$ cat config.mk
export PLATFORM = ihp-sg13g2
export DESIGN_NAME = ftq_meta_reader
export DESIGN_NICKNAME = d
export VERILOG_FILES = /design/src/rtl/ftq_meta_reader.sv
export SDC_FILE = /design/constraint.sdc
export NUM_CORES = 1
export LEC_CHECK = 0
export ABC_AREA = 1
export BUFFER_PORTS_ARGS = -buffer_cell sg13g2_buf_2
export CAP_MARGIN = 5
export CORE_MARGIN = 20
export CORE_UTILIZATION = 55
export DETAILED_ROUTE_END_ITERATION = 8
export GPL_TIMING_DRIVEN = 1
export PLACE_DENSITY_LB_ADDON = 0.12
export SKIP_LAST_GASP = 1
export SLEW_MARGIN = 20
export SYNTH_ARGS = -nofsm -noshare
export SYNTH_HDL_FRONTEND = slang
export SYNTH_SLANG_ARGS = --single-unit
$ cat constraint.sdc
create_clock -name clk -period 2.4 [get_ports clk]
set_input_delay 0.72 -clock clk [delete_from_list [all_inputs] [get_ports clk]]
set_output_delay 0.72 -clock clk [all_outputs]
set_load 0.02 [all_outputs]
$ cat src/rtl/ftq_meta_reader.sv
`default_nettype none
// ============================================================================
// Module   : ftq_meta_reader
// Purpose  : Read-side client for the FTQ meta SRAM (2^ADDR_W x DATA_W,
//            one-cycle read latency). Accepts FTQ-index read requests on a
//            valid/ready handshake, issues them to the SRAM read port and
//            collects the returned meta in a small in-order response buffer
//            that feeds the predictor-update path.
// Option   : `define FTQ_META_RD_BYPASS_EN to return the snooped write data
//            when a read and a write hit the same index in the same cycle.
//            Without it the snoop_* inputs are ignored.
// Ports    : clk, rst_n                 clock, async active-low reset
//            req_valid/req_ready/req_addr       read request channel
//            resp_valid/resp_ready/resp_data    response channel
//            sram_ren/sram_raddr/sram_rdata     SRAM read port
//            snoop_wen/snoop_waddr/snoop_wdata  copy of SRAM write port
// Revision : 1.0 - initial release
// ============================================================================
module ftq_meta_reader #(
   parameter int ADDR_W = 3,
   parameter int DATA_W = 256,
   parameter int DEPTH  = 2
) (
   input  logic              clk,
   input  logic              rst_n,
   input  logic              req_valid,
   output logic              req_ready,
   input  logic [ADDR_W-1:0] req_addr,
   output logic              resp_valid,
   input  logic              resp_ready,
   output logic [DATA_W-1:0] resp_data,
   output logic              sram_ren,
   output logic [ADDR_W-1:0] sram_raddr,
   input  logic [DATA_W-1:0] sram_rdata,
   input  logic              snoop_wen,
   input  logic [ADDR_W-1:0] snoop_waddr,
   input  logic [DATA_W-1:0] snoop_wdata
);

   localparam int PTR_W = (DEPTH > 1) ? $clog2(DEPTH) : 1;
   localparam int OCC_W = $clog2(DEPTH + 1);
   localparam logic [PTR_W-1:0] C_PTR_LAST = PTR_W'(DEPTH - 1);
   localparam logic [OCC_W:0]   C_DEPTH    = (OCC_W + 1)'(DEPTH);

   logic              inflight_v_q, inflight_v_d;
   logic [OCC_W-1:0]  occ_q, occ_d;
   logic [PTR_W-1:0]  head_q, head_d;
   logic [PTR_W-1:0]  tail_q, tail_d;
   logic [DATA_W-1:0] buf_q [DEPTH];
   logic [DATA_W-1:0] buf_d [DEPTH];

   logic              w_req_fire;
   logic              w_pop;
   logic              w_push;
   logic [DATA_W-1:0] w_push_data;
   logic [OCC_W:0]    w_credit;

   function automatic logic [PTR_W-1:0] ptr_inc(input logic [PTR_W-1:0] p);
      return (p == C_PTR_LAST) ? '0 : p + PTR_W'(1);
   endfunction

   // Output handshakes
   assign resp_valid = (occ_q != '0);
   assign resp_data  = buf_q[head_q];
   assign w_pop      = resp_valid & resp_ready;

   // Credit: buffered + in-flight entries, less the one leaving this cycle,
   // must leave room for a new response. Extra MSB keeps the sum exact.
   assign w_credit   = {1'b0, occ_q} + {{OCC_W{1'b0}}, inflight_v_q}
                     - {{OCC_W{1'b0}}, w_pop};
   assign req_ready  = rst_n & (w_credit < C_DEPTH);
   assign w_req_fire = req_valid & req_ready;

   assign sram_ren   = w_req_fire;
   assign sram_raddr = req_addr;

   // Read data returns one cycle after issue, aligned with inflight_v_q
   assign w_push     = inflight_v_q;

`ifdef FTQ_META_RD_BYPASS_EN
   logic              inflight_byp_q, inflight_byp_d;
   logic [DATA_W-1:0] inflight_bdata_q, inflight_bdata_d;

   // The SRAM returns old data on a same-cycle read/write collision, so the
   // write data is captured here and substituted when the read returns.
   always_comb begin
      inflight_byp_d   = w_req_fire & snoop_wen & (snoop_waddr == req_addr);
      inflight_bdata_d = inflight_bdata_q;
      if (inflight_byp_d) begin
         inflight_bdata_d = snoop_wdata;
      end
   end

   always_ff @(posedge clk or negedge rst_n) begin
      if (!rst_n) begin
         inflight_byp_q   <= 1'b0;
         inflight_bdata_q <= '0;
      end else begin
         inflight_byp_q   <= inflight_byp_d;
         inflight_bdata_q <= inflight_bdata_d;
      end
   end

   assign w_push_data = inflight_byp_q ? inflight_bdata_q : sram_rdata;
`else
   logic w_unused_snoop;
   assign w_unused_snoop = ^{snoop_wen, snoop_waddr, snoop_wdata};
   assign w_push_data    = sram_rdata;
`endif

   // Next-state for in-flight stage and response FIFO
   always_comb begin
      inflight_v_d = w_req_fire;
      head_d       = head_q;
      tail_d       = tail_q;
      occ_d        = occ_q;
      for (int i = 0; i < DEPTH; i++) begin
         buf_d[i] = buf_q[i];
      end

      if (w_push) begin
         buf_d[tail_q] = w_push_data;
         tail_d        = ptr_inc(tail_q);
      end
      if (w_pop) begin
         head_d = ptr_inc(head_q);
      end

      if (w_push && !w_pop) begin
         occ_d = occ_q + OCC_W'(1);
      end else if (!w_push && w_pop) begin
         occ_d = occ_q - OCC_W'(1);
      end
   end

   always_ff @(posedge clk or negedge rst_n) begin
      if (!rst_n) begin
         inflight_v_q <= 1'b0;
         occ_q        <= '0;
         head_q       <= '0;
         tail_q       <= '0;
         for (int i = 0; i < DEPTH; i++) begin
            buf_q[i] <= '0;
         end
      end else begin
         inflight_v_q <= inflight_v_d;
         occ_q        <= occ_d;
         head_q       <= head_d;
         tail_q       <= tail_d;
         for (int i = 0; i < DEPTH; i++) begin
            buf_q[i] <= buf_d[i];
         end
      end
   end

endmodule
`default_nettype wire
==> impl_metrics.py, run 1 <==
metrics = {
    "global_routing": {
        "grt_pass1_vias": 19300,
        "grt_start_max_net_pins": 17,
        "grt_usage_pct": 11.4,
        "grt_overflow_total": 0,
        "antenna_found_initial": 0,
        "grt_pass1_wl_mm": 138,
    },
    "pwr": {
        "p_sw_mw": 10.4,
        "intPower_mw": 28.2,
        "p_seq_share_pct": 48.3,
        "power.density_nw_per_um2": 752,
        "p_clk_share_pct": 22.2,
        "p_total_mw": 38.6,
        "p_leak_nw": 2050,
        "power.share.combinational_pct": 29.5,
        "peakVddDrop_v": 0.0193,
        "swShare_pct": 26.9,
    },
    "detailed_routing": {
        "avgRoutedWirePerCell_um": 30.7,
        "routed_wl_mm": 92.3,
        "vias": 17700,
        "detail_route.iter0.violations": 774,
        "ant_nets": 0,
        "drt_pass1_iterations": 4,
        "post_drt_via_cell_ratio": 5.89,
        "drc": 0,
    },
    "die": {
        "initial_core_util_pct": 56.1,
        "tapCellCount": 0,
        "die_x_um": 321,
        "fp-row-count": 73,
        "core_um2": 77500,
        "ios": 785,
        "die-area_um2": 103000,
        "die_y_um": 321,
    },
    "timing": {
        "finalHoldViolCount": 0,
        "fin_hold_ws_ns": 0.285,
        "setup_tns_ns": 0,
        "max_freq_mhz": 458,
        "period_minus_slack_ns": 2.18,
        "post-route-period-util_pct": 91.0,
        "worst_slack_ns": 0.216,
        "max-slew-margin-rel_pct": 89.5,
        "drv_fanout": 1,
        "fin_skew_ns": 0.00561,
        "drv_slew": 0,
        "tightest_slew_ns": 0.263,
        "setup_viol": 0,
        "rsz0062_at_grt": "no",
    },
    "setup_path": {
        "worstReg2RegEnd": "buf_q[290]",
        "crit_fanout": 8,
        "cp-startpoint": "head_q",
        "reg2regPathDepth": 7,
        "reg2reg_slack_ns": 0.89,
        "crit_arrival_ns": 1.46,
        "endpoint": "resp_data[199]",
        "setup.worst_path.end_class": "output port",
        "reg2reg_from": "tail_q",
        "cp-start-kind": "flop",
        "cp.required_ns": 1.68,
        "crit_type": "reg -> out",
    },
    "placement": {
        "place_inst": 2906,
        "dp_hpwl_mm": 73.7,
        "place.gp.congestion": 0.616,
        "post-place-ws_ns": 0.136,
        "io_buffer_count": 518,
        "place_area_um2": 46900,
    },
    "yosys": {
        "ys_ff_latch": 517,
        "ys.flop_type": "dfrbpq_1",
        "yosysTopAreaCell": "dfrbpq_1",
        "synth_cell_types": 18,
        "yosys.area.top_type_share_pct": 58.3,
        "ys_seq_area_share_pct": 58.3,
        "synth_most_common_cell": "nand2_1",
        "synthTopCellsByArea": "dfrbpq_1, mux2_1, o21ai_1",
        "synth_warnings": 1,
        "synth_commonest_cells": "nand2_1, dfrbpq_1, o21ai_1, inv_1, mux2_1",
        "netlist_instances": 2229,
        "syn-num-nets": 2752,
        "synth_area_um2": 43400,
        "avgSynthCellArea_um2": 19.5,
    },
    "clock_network": {
        "cts.path.max_buffers": 3,
        "cts_buffers": 82,
        "cts_tree": "done",
        "clock_latency_ns": 0.32,
        "clock-sinks": 517,
        "cts_max_level": 4,
        "clock-root-buffer": "buf_16",
        "cts_setup_buffers": 0,
        "cts_hold_buffers": 0,
        "cts.repair.resized": 0,
        "clk_pin_slew_ns": 0.02,
    },
    "cells_and_area": {
        "final_nets": 3513,
        "fill_cells": 3605,
        "area_growth_pct": 18.3,
        "fin_area_um2": 51400,
        "layoutNonFillerInstCount": 3004,
        "fin_util_pct": 66.3,
        "diodes": 0,
        "drive_gt1_share_pct": 20.9,
    },
    "run": {
        "cap_violations": 0,
    },
    "min_path": {
        "hp-class": "reg -> reg",
    },
    "run_status": {
        "failed_checks": "max-fanout violations",
        "status": "finished with violations",
    },
}
[worst min-delay path by stage]
stage	from	endpoint	slack [ns]	cells past startpoint
5_1_grt	buf_q[53]	buf_q[53]	0.30	2
3_5_place_dp	buf_q[477]	buf_q[477]	0.28	2
4_1_cts	buf_q[488]	buf_q[488]	0.29	2
2_1_floorplan	buf_q[394]	buf_q[394]	0.27	2
3_3_place_gp	buf_q[200]	buf_q[200]	0.28	2
6_report	buf_q[488]	buf_q[488]	0.29	2
[worst max-delay path, stage by stage, from the launching register on]
cell,delay [ns]
dfrbpq_1,0.21
buf_8,0.11
buf_1,0.19
buf_1,0.29
mux2_1,0.24
buf_2,0.11
[sequential cells by signal (all words and copies together), names as in the netlist]
register	count
occ_q	2
buf_q	512
tail_q	1
inflight_v_q	1
head_q	1
[layer usage]
layer | vias to the layer above | track usage, % | routed length (um)
Metal1 | 9183 | - | -
Metal4 | 0 | 0.0291 | 1510
Metal2 | 8303 | 25.4 | 44300
Metal3 | 219 | 20.5 | 46500
Metal5 | - | 0 | 0
[cell families after synthesis]
group                  count (synthesis)  share of synthesized area [%]
AO/OA/AOI/OAI                        514                           10.7
multiplexers                         256                           10.7
AND/OR/NAND/NOR                      527                           8.84
flip-flops                           517                           58.3
XOR/XNOR                               3                          0.100
buffers and inverters                412                           11.3
[final cells by class]
| class | count | area [um^2] | area share, % |
|---|---|---|---|
| clock buffers | 98 | 4420 | 8.61 |
| inverters | 261 | 1420 | 2.77 |
| multi-input cells | 1300 | 13200 | 25.7 |
| flip-flops and latches | 517 | 25300 | 49.3 |
| repair buffers | 828 | 7010 | 13.6 |
[power groups by stage]
| stage | logic (mW) | clock network (mW) | registers, mW |
|---|---|---|---|
| 2_1_floorplan | 7.94 | 0 | 18.3 |
| 3_3_place_gp | 11.3 | 0 | 18.6 |
| 3_5_place_dp | 11.4 | 0 | 18.7 |
| 4_1_cts | 11.5 | 8.61 | 18.6 |
| 5_1_grt | 12.4 | 8.92 | 18.9 |
| 6_report | 11.4 | 8.58 | 18.7 |
[cell usage in the layout (no fill, tap or decap), types with 3 or more instances in the layout]
| cell | instances |
|---|---|
| dfrbpq_1 | 517 |
| buf_16 | 97 |
| inv_1 | 261 |
| buf_1 | 301 |
| mux2_1 | 256 |
| nor2_1 | 3 |
| buf_8 | 4 |
| o21ai_1 | 512 |
| nand2_1 | 519 |
| buf_2 | 524 |
Power figures use the tool's default switching activity.
==> run 2, diff against run 1 <==
- CTS_BUF_LIST: unset -> sg13g2_buf_4 sg13g2_buf_8
==> run 2 against run 1 <==
- the flow still finishes with violations (max-fanout violations)
- via count down 0.50%
- wire length down 1.1%
- first-iteration DRC count down 1.2%
- clock power down 40%
- sequential share of layout area up 2.1 points
- critical path type unchanged
- largest cell class unchanged
==> impl_metrics.py, run 2 (same netlist as run 1, synthesis figures left out) <==
metrics = {
    "timing": {
        "finalHoldViolCount": 0,
        "drv_fanout": 1,
        "setup_viol": 0,
        "tightest_slew_ns": 0.263,
        "setup_tns_ns": 0,
        "max-slew-margin-rel_pct": 89.5,
        "period_minus_slack_ns": 2.22,
        "fin_skew_ns": 0.0112,
        "max_freq_mhz": 451,
        "rsz0062_at_grt": "no",
        "post-route-period-util_pct": 92.4,
        "worst_slack_ns": 0.181,
        "drv_slew": 0,
    },
    "clock_network": {
        "cts.repair.resized": 0,
        "cts.path.max_buffers": 3,
        "cts_max_level": 4,
        "clk_pin_slew_ns": 0.03,
        "clock-sinks": 517,
        "cts_setup_buffers": 0,
        "cts_tree": "done",
        "cts_hold_buffers": 0,
        "clock_latency_ns": 0.35,
        "cts_buffers": 82,
        "clock-root-buffer": "buf_8",
    },
    "global_routing": {
        "grt_overflow_total": 0,
        "grt_start_max_net_pins": 17,
        "grt_pass1_vias": 19200,
        "antenna_found_initial": 0,
        "grt_pass1_wl_mm": 136,
        "grt_usage_pct": 11.3,
    },
    "setup_path": {
        "setup.worst_path.end_class": "output port",
        "slowest_stage": "buf_1",
        "crit_fanout": 8,
        "reg2reg_from": "tail_q",
        "critPathBufInv": 4,
        "cp_num_cells": 5,
        "cp-start-kind": "flop",
        "cp_common_cell": "buf_1",
        "cp-startpoint": "head_q",
        "reg2reg_slack_ns": 0.90,
        "worstReg2RegEnd": "buf_q[402]",
        "crit_chain": "buf_8 > buf_1 > buf_1 > mux2_1 > buf_2",
        "reg2regPathDepth": 8,
        "critical-path-top-delay-family": "buffers and inverters",
        "cp.required_ns": 1.68,
        "endpoint": "resp_data[199]",
        "slowest_delay_ns": 0.29,
        "crit_arrival_ns": 1.50,
        "crit_type": "reg -> out",
    },
    "cells_and_area": {
        "top_register": "buf_q",
        "drive_gt1_share_pct": 20.9,
        "final_nets": 3513,
        "largest_reg_flops": 512,
        "area_growth_pct": 13.4,
        "final_common_cell": "buf_2",
        "final_cell_mix": "buf_2, nand2_1, dfrbpq_1, o21ai_1, buf_1",
        "reg_top3": "buf_q x512, occ_q x2",
        "diodes": 0,
    },
    "detailed_routing": {
        "routed_wl_mm": 91.3,
        "avgRoutedWirePerCell_um": 30.4,
        "post_drt_via_cell_ratio": 5.86,
        "dr.max_layer_used": "Metal5",
        "drt_pass1_iterations": 4,
        "detail_route.iter0.violations": 765,
        "vias": 17600,
        "wl_metal2_mm": 43.7,
        "drc": 0,
        "wl_metal3_mm": 46.2,
        "wl_metal4_mm": 1.29,
        "ant_nets": 0,
    },
    "die": {
        "core_um2": 77500,
        "die_x_um": 321,
        "ios": 785,
        "initial_core_util_pct": 56.1,
        "die-area_um2": 103000,
        "fp-row-count": 73,
        "die_y_um": 321,
        "tapCellCount": 0,
    },
    "min_path": {
        "hp-class": "reg -> reg",
    },
    "pwr": {
        "peakVddDrop_v": 0.0133,
        "p_leak_nw": 2100,
        "power.density_nw_per_um2": 714,
    },
    "placement": {
        "io_buffer_count": 518,
        "place.gp.congestion": 0.616,
        "post-place-ws_ns": 0.136,
        "dp_hpwl_mm": 73.7,
    },
    "run_status": {
        "status": "finished with violations",
        "failed_checks": "max-fanout violations",
    },
    "run": {
        "cap_violations": 0,
    },
}
-- run 2: layout make-up --
type	instances	area, um^2
clock buffers	98	2310
fillers	3833	28200
inverters	261	1420
multi-input cells	1300	13200
flip-flops and latches	517	25300
repair buffers	828	7010
-- run 2: per-layer routing --
metal / up-vias / GRT usage [%]
Metal2: 8232 / 24.9
Metal5: - / 0
Metal1: 9190 / -
Metal3: 190 / 20.5
Metal4: 5 / 0.00415
-- run 2: worst min path at each step --
stage | to | from | slack [ns] | cells after the start
after floorplan | buf_q[394] | buf_q[394] | 0.27 | 2
after global placement | buf_q[200] | buf_q[200] | 0.28 | 2
after detailed placement | buf_q[477] | buf_q[477] | 0.28 | 2
after CTS | buf_q[488] | buf_q[488] | 0.29 | 2
after global routing | buf_q[504] | buf_q[504] | 0.30 | 2
final | buf_q[488] | buf_q[488] | 0.29 | 2
-- run 2: through the flow --
stage                     hold WS, ns  cell area, um^2  total power [mW]  std cells  utilization [%]
after global routing            0.297            49300              36.8       3004             63.6
after global placement          0.277            46900              29.8       2906             60.6
after CTS                       0.290            49300              35.3       3004             63.6
after detailed placement        0.281            46900              30.1       2906             60.6
after floorplan                 0.267            43400              26.3       2229                -
final                           0.287            49300              35.2       3004             63.6
-- run 2: power by group --
part / total [mW] / switching (mW) / internal (mW)
combinational: 11.4 / 6.38 / 5.02
clock: 5.16 / 2.17 / 2.99
sequential: 18.6 / 1.31 / 17.3
total: 35.2 / 9.87 / 25.3
-- run 2: worst min-delay path, stage by stage (launching register included) --
cell and delay, ns:
dfrbpq_1 0.18, nand2_1 0.04, o21ai_1 0.04
==> run 3, diff against run 2 <==
- GPL_TIMING_DRIVEN: 1 -> 0
==> run 3 against run 2 <==
- the run still ends with max-fanout violations unresolved
- non-clock buffer count up 65
- clock power up 1%
- fmax down 5.0%
- sequential cell count unchanged
- count of clock-buffer cells in the layout unchanged
- combinational power up 11%
- sequential share of layout area down 2.9 points
- critical endpoint is now sram_ren
==> impl_metrics.py, run 3 (same netlist as run 1, synthesis figures left out) <==
metrics = {
    "cells_and_area": {
        "final_cell_mix": "buf_2, nand2_1, dfrbpq_1, o21ai_1, inv_1",
        "area_growth_pct": 20.1,
        "drive_gt1_share_pct": 25.3,
        "fin_util_pct": 67.3,
        "layoutNonFillerInstCount": 3069,
        "final_common_cell": "buf_2",
        "top_register": "buf_q",
        "final_nets": 3578,
        "largest_reg_flops": 512,
        "reg_top3": "buf_q x512, occ_q x2",
        "multi_input_area_um2": 13200,
        "diodes": 0,
        "ff_latch_area_um2": 25300,
        "fill_cells": 3634,
    },
    "setup_path": {
        "crit_type": "in -> out",
        "slowest_delay_ns": 0.13,
        "critical-path-top-delay-family": "buffers and inverters",
        "cp-start-kind": "input port",
        "reg2reg_slack_ns": 0.27,
        "crit_arrival_ns": 1.62,
        "cp.required_ns": 1.68,
        "setup.worst_path.end_class": "output port",
        "critPathBufInv": 6,
        "slowest_stage": "buf_4",
        "crit_chain": "buf_4 > buf_4 > buf_4 > buf_8 > nand2_1 > nor3_2 > buf_8 > buf_8",
        "crit_fanout": 8,
    },
    "detailed_routing": {
        "routed_wl_mm": 104,
        "detail_route.iter0.violations": 897,
        "drt_pass1_iterations": 5,
        "ant_nets": 0,
        "post_drt_via_cell_ratio": 5.98,
        "avgRoutedWirePerCell_um": 33.9,
        "vias": 18400,
        "drc": 0,
    },
    "clock_network": {
        "clock_latency_ns": 0.35,
        "clock-root-buffer": "buf_8",
        "clk_pin_slew_ns": 0.03,
        "cts.path.max_buffers": 3,
        "clock-sinks": 517,
        "cts_buffers": 82,
        "cts_tree": "done",
        "cts_max_level": 4,
    },
    "placement": {
        "dp_hpwl_mm": 83.2,
        "io_buffer_count": 520,
        "place_inst": 2971,
        "place.gp.congestion": 0.606,
    },
    "timing": {
        "period_minus_slack_ns": 2.34,
        "max_freq_mhz": 428,
        "rsz0062_at_grt": "yes",
        "fin_skew_ns": 0.00887,
        "max-slew-margin-rel_pct": 73.0,
        "tightest_slew_ns": 0.678,
        "drv_slew": 0,
        "post-route-period-util_pct": 97.4,
        "drv_fanout": 1,
        "setup_viol": 0,
        "finalHoldViolCount": 0,
    },
    "global_routing": {
        "grt.metal2_usage_pct": 29.1,
        "antenna_found_initial": 0,
        "grt_usage_pct": 12.9,
        "use_metal4_pct": 0,
        "grt_use_metal3_pct": 22.8,
        "busiest_layer": "Metal2",
        "grt_overflow_total": 0,
        "grt_start_max_net_pins": 17,
        "grt_pass1_wl_mm": 151,
        "grt_pass1_vias": 19700,
    },
    "run_status": {
        "failed_checks": "max-fanout violations",
        "status": "finished with violations",
    },
    "die": {
        "die-area_um2": 103000,
        "ios": 785,
        "die_x_um": 321,
        "tapCellCount": 0,
        "core_um2": 77500,
        "initial_core_util_pct": 56.1,
        "fp-row-count": 73,
        "die_y_um": 321,
    },
    "pwr": {
        "p_leak_nw": 1990,
        "power.density_nw_per_um2": 699,
        "peakVddDrop_v": 0.00997,
    },
    "min_path": {
        "hp-class": "reg -> reg",
    },
    "run": {
        "cap_violations": 0,
    },
}
-- run 3: metal layers --
layer	up-vias	routed length, um
Metal1	9354	-
Metal2	8719	50600
Metal3	294	51500
Metal4	0	1990
Metal5	-	0
-- run 3: tightest hold or removal path: stages (launching register included) --
cell,delay [ns]
dfrbpq_1,0.18
nand2_1,0.04
o21ai_1,0.04
-- run 3: final timing paths --
path,from,endpoint,depth (start not counted)
worst max-delay path,rst_n,sram_ren,8
worst min-delay path,buf_q[4],buf_q[4],2
worst max register to register,tail_q,buf_q[461],9
worst min register to register,buf_q[4],buf_q[4],2
max in group asynchronous,rst_n,buf_q[293],6
min in group asynchronous,rst_n,buf_q[497],2
-- run 3: cell type report --
type                       instances  area share (%)
buffer                           151            6.71
inverter                         261            2.72
multi-input combinational       1300            25.3
clock buffer                      98            4.43
timing repair buffer             742            12.3
sequential                       517            48.6
-- run 3: metrics by stage --
step	area, um^2	TNS, ns	hold WS [ns]	worst slack (ns)	power [mW]
after floorplan	43400	0	0.267	0.469	26.3
after global placement	48200	-2283.08	0.276	-5.51	30.9
after detailed placement	49800	-1.17	0.279	-0.734	31.3
after CTS	52100	-0.0151	0.289	-0.0151	36.5
after global routing	52200	-0.0183	0.299	-0.0183	38.0
final	52200	0	0.288	0.0635	36.5
-- run 3: timing repair --
item | CTS | global route
hold buffers | 0 | 0
setup buffers | 1 | 0
pin swaps | 1 | 0
setup endpoints to repair | 26 | 17
resized for setup | 11 | 4
-- run 3: report_power, final --
part / internal [mW] / total [mW] / switching, mW
sequential: 17.3 / 18.6 / 1.32
clock: 3.00 / 5.22 / 2.22
combinational: 5.87 / 12.6 / 6.75
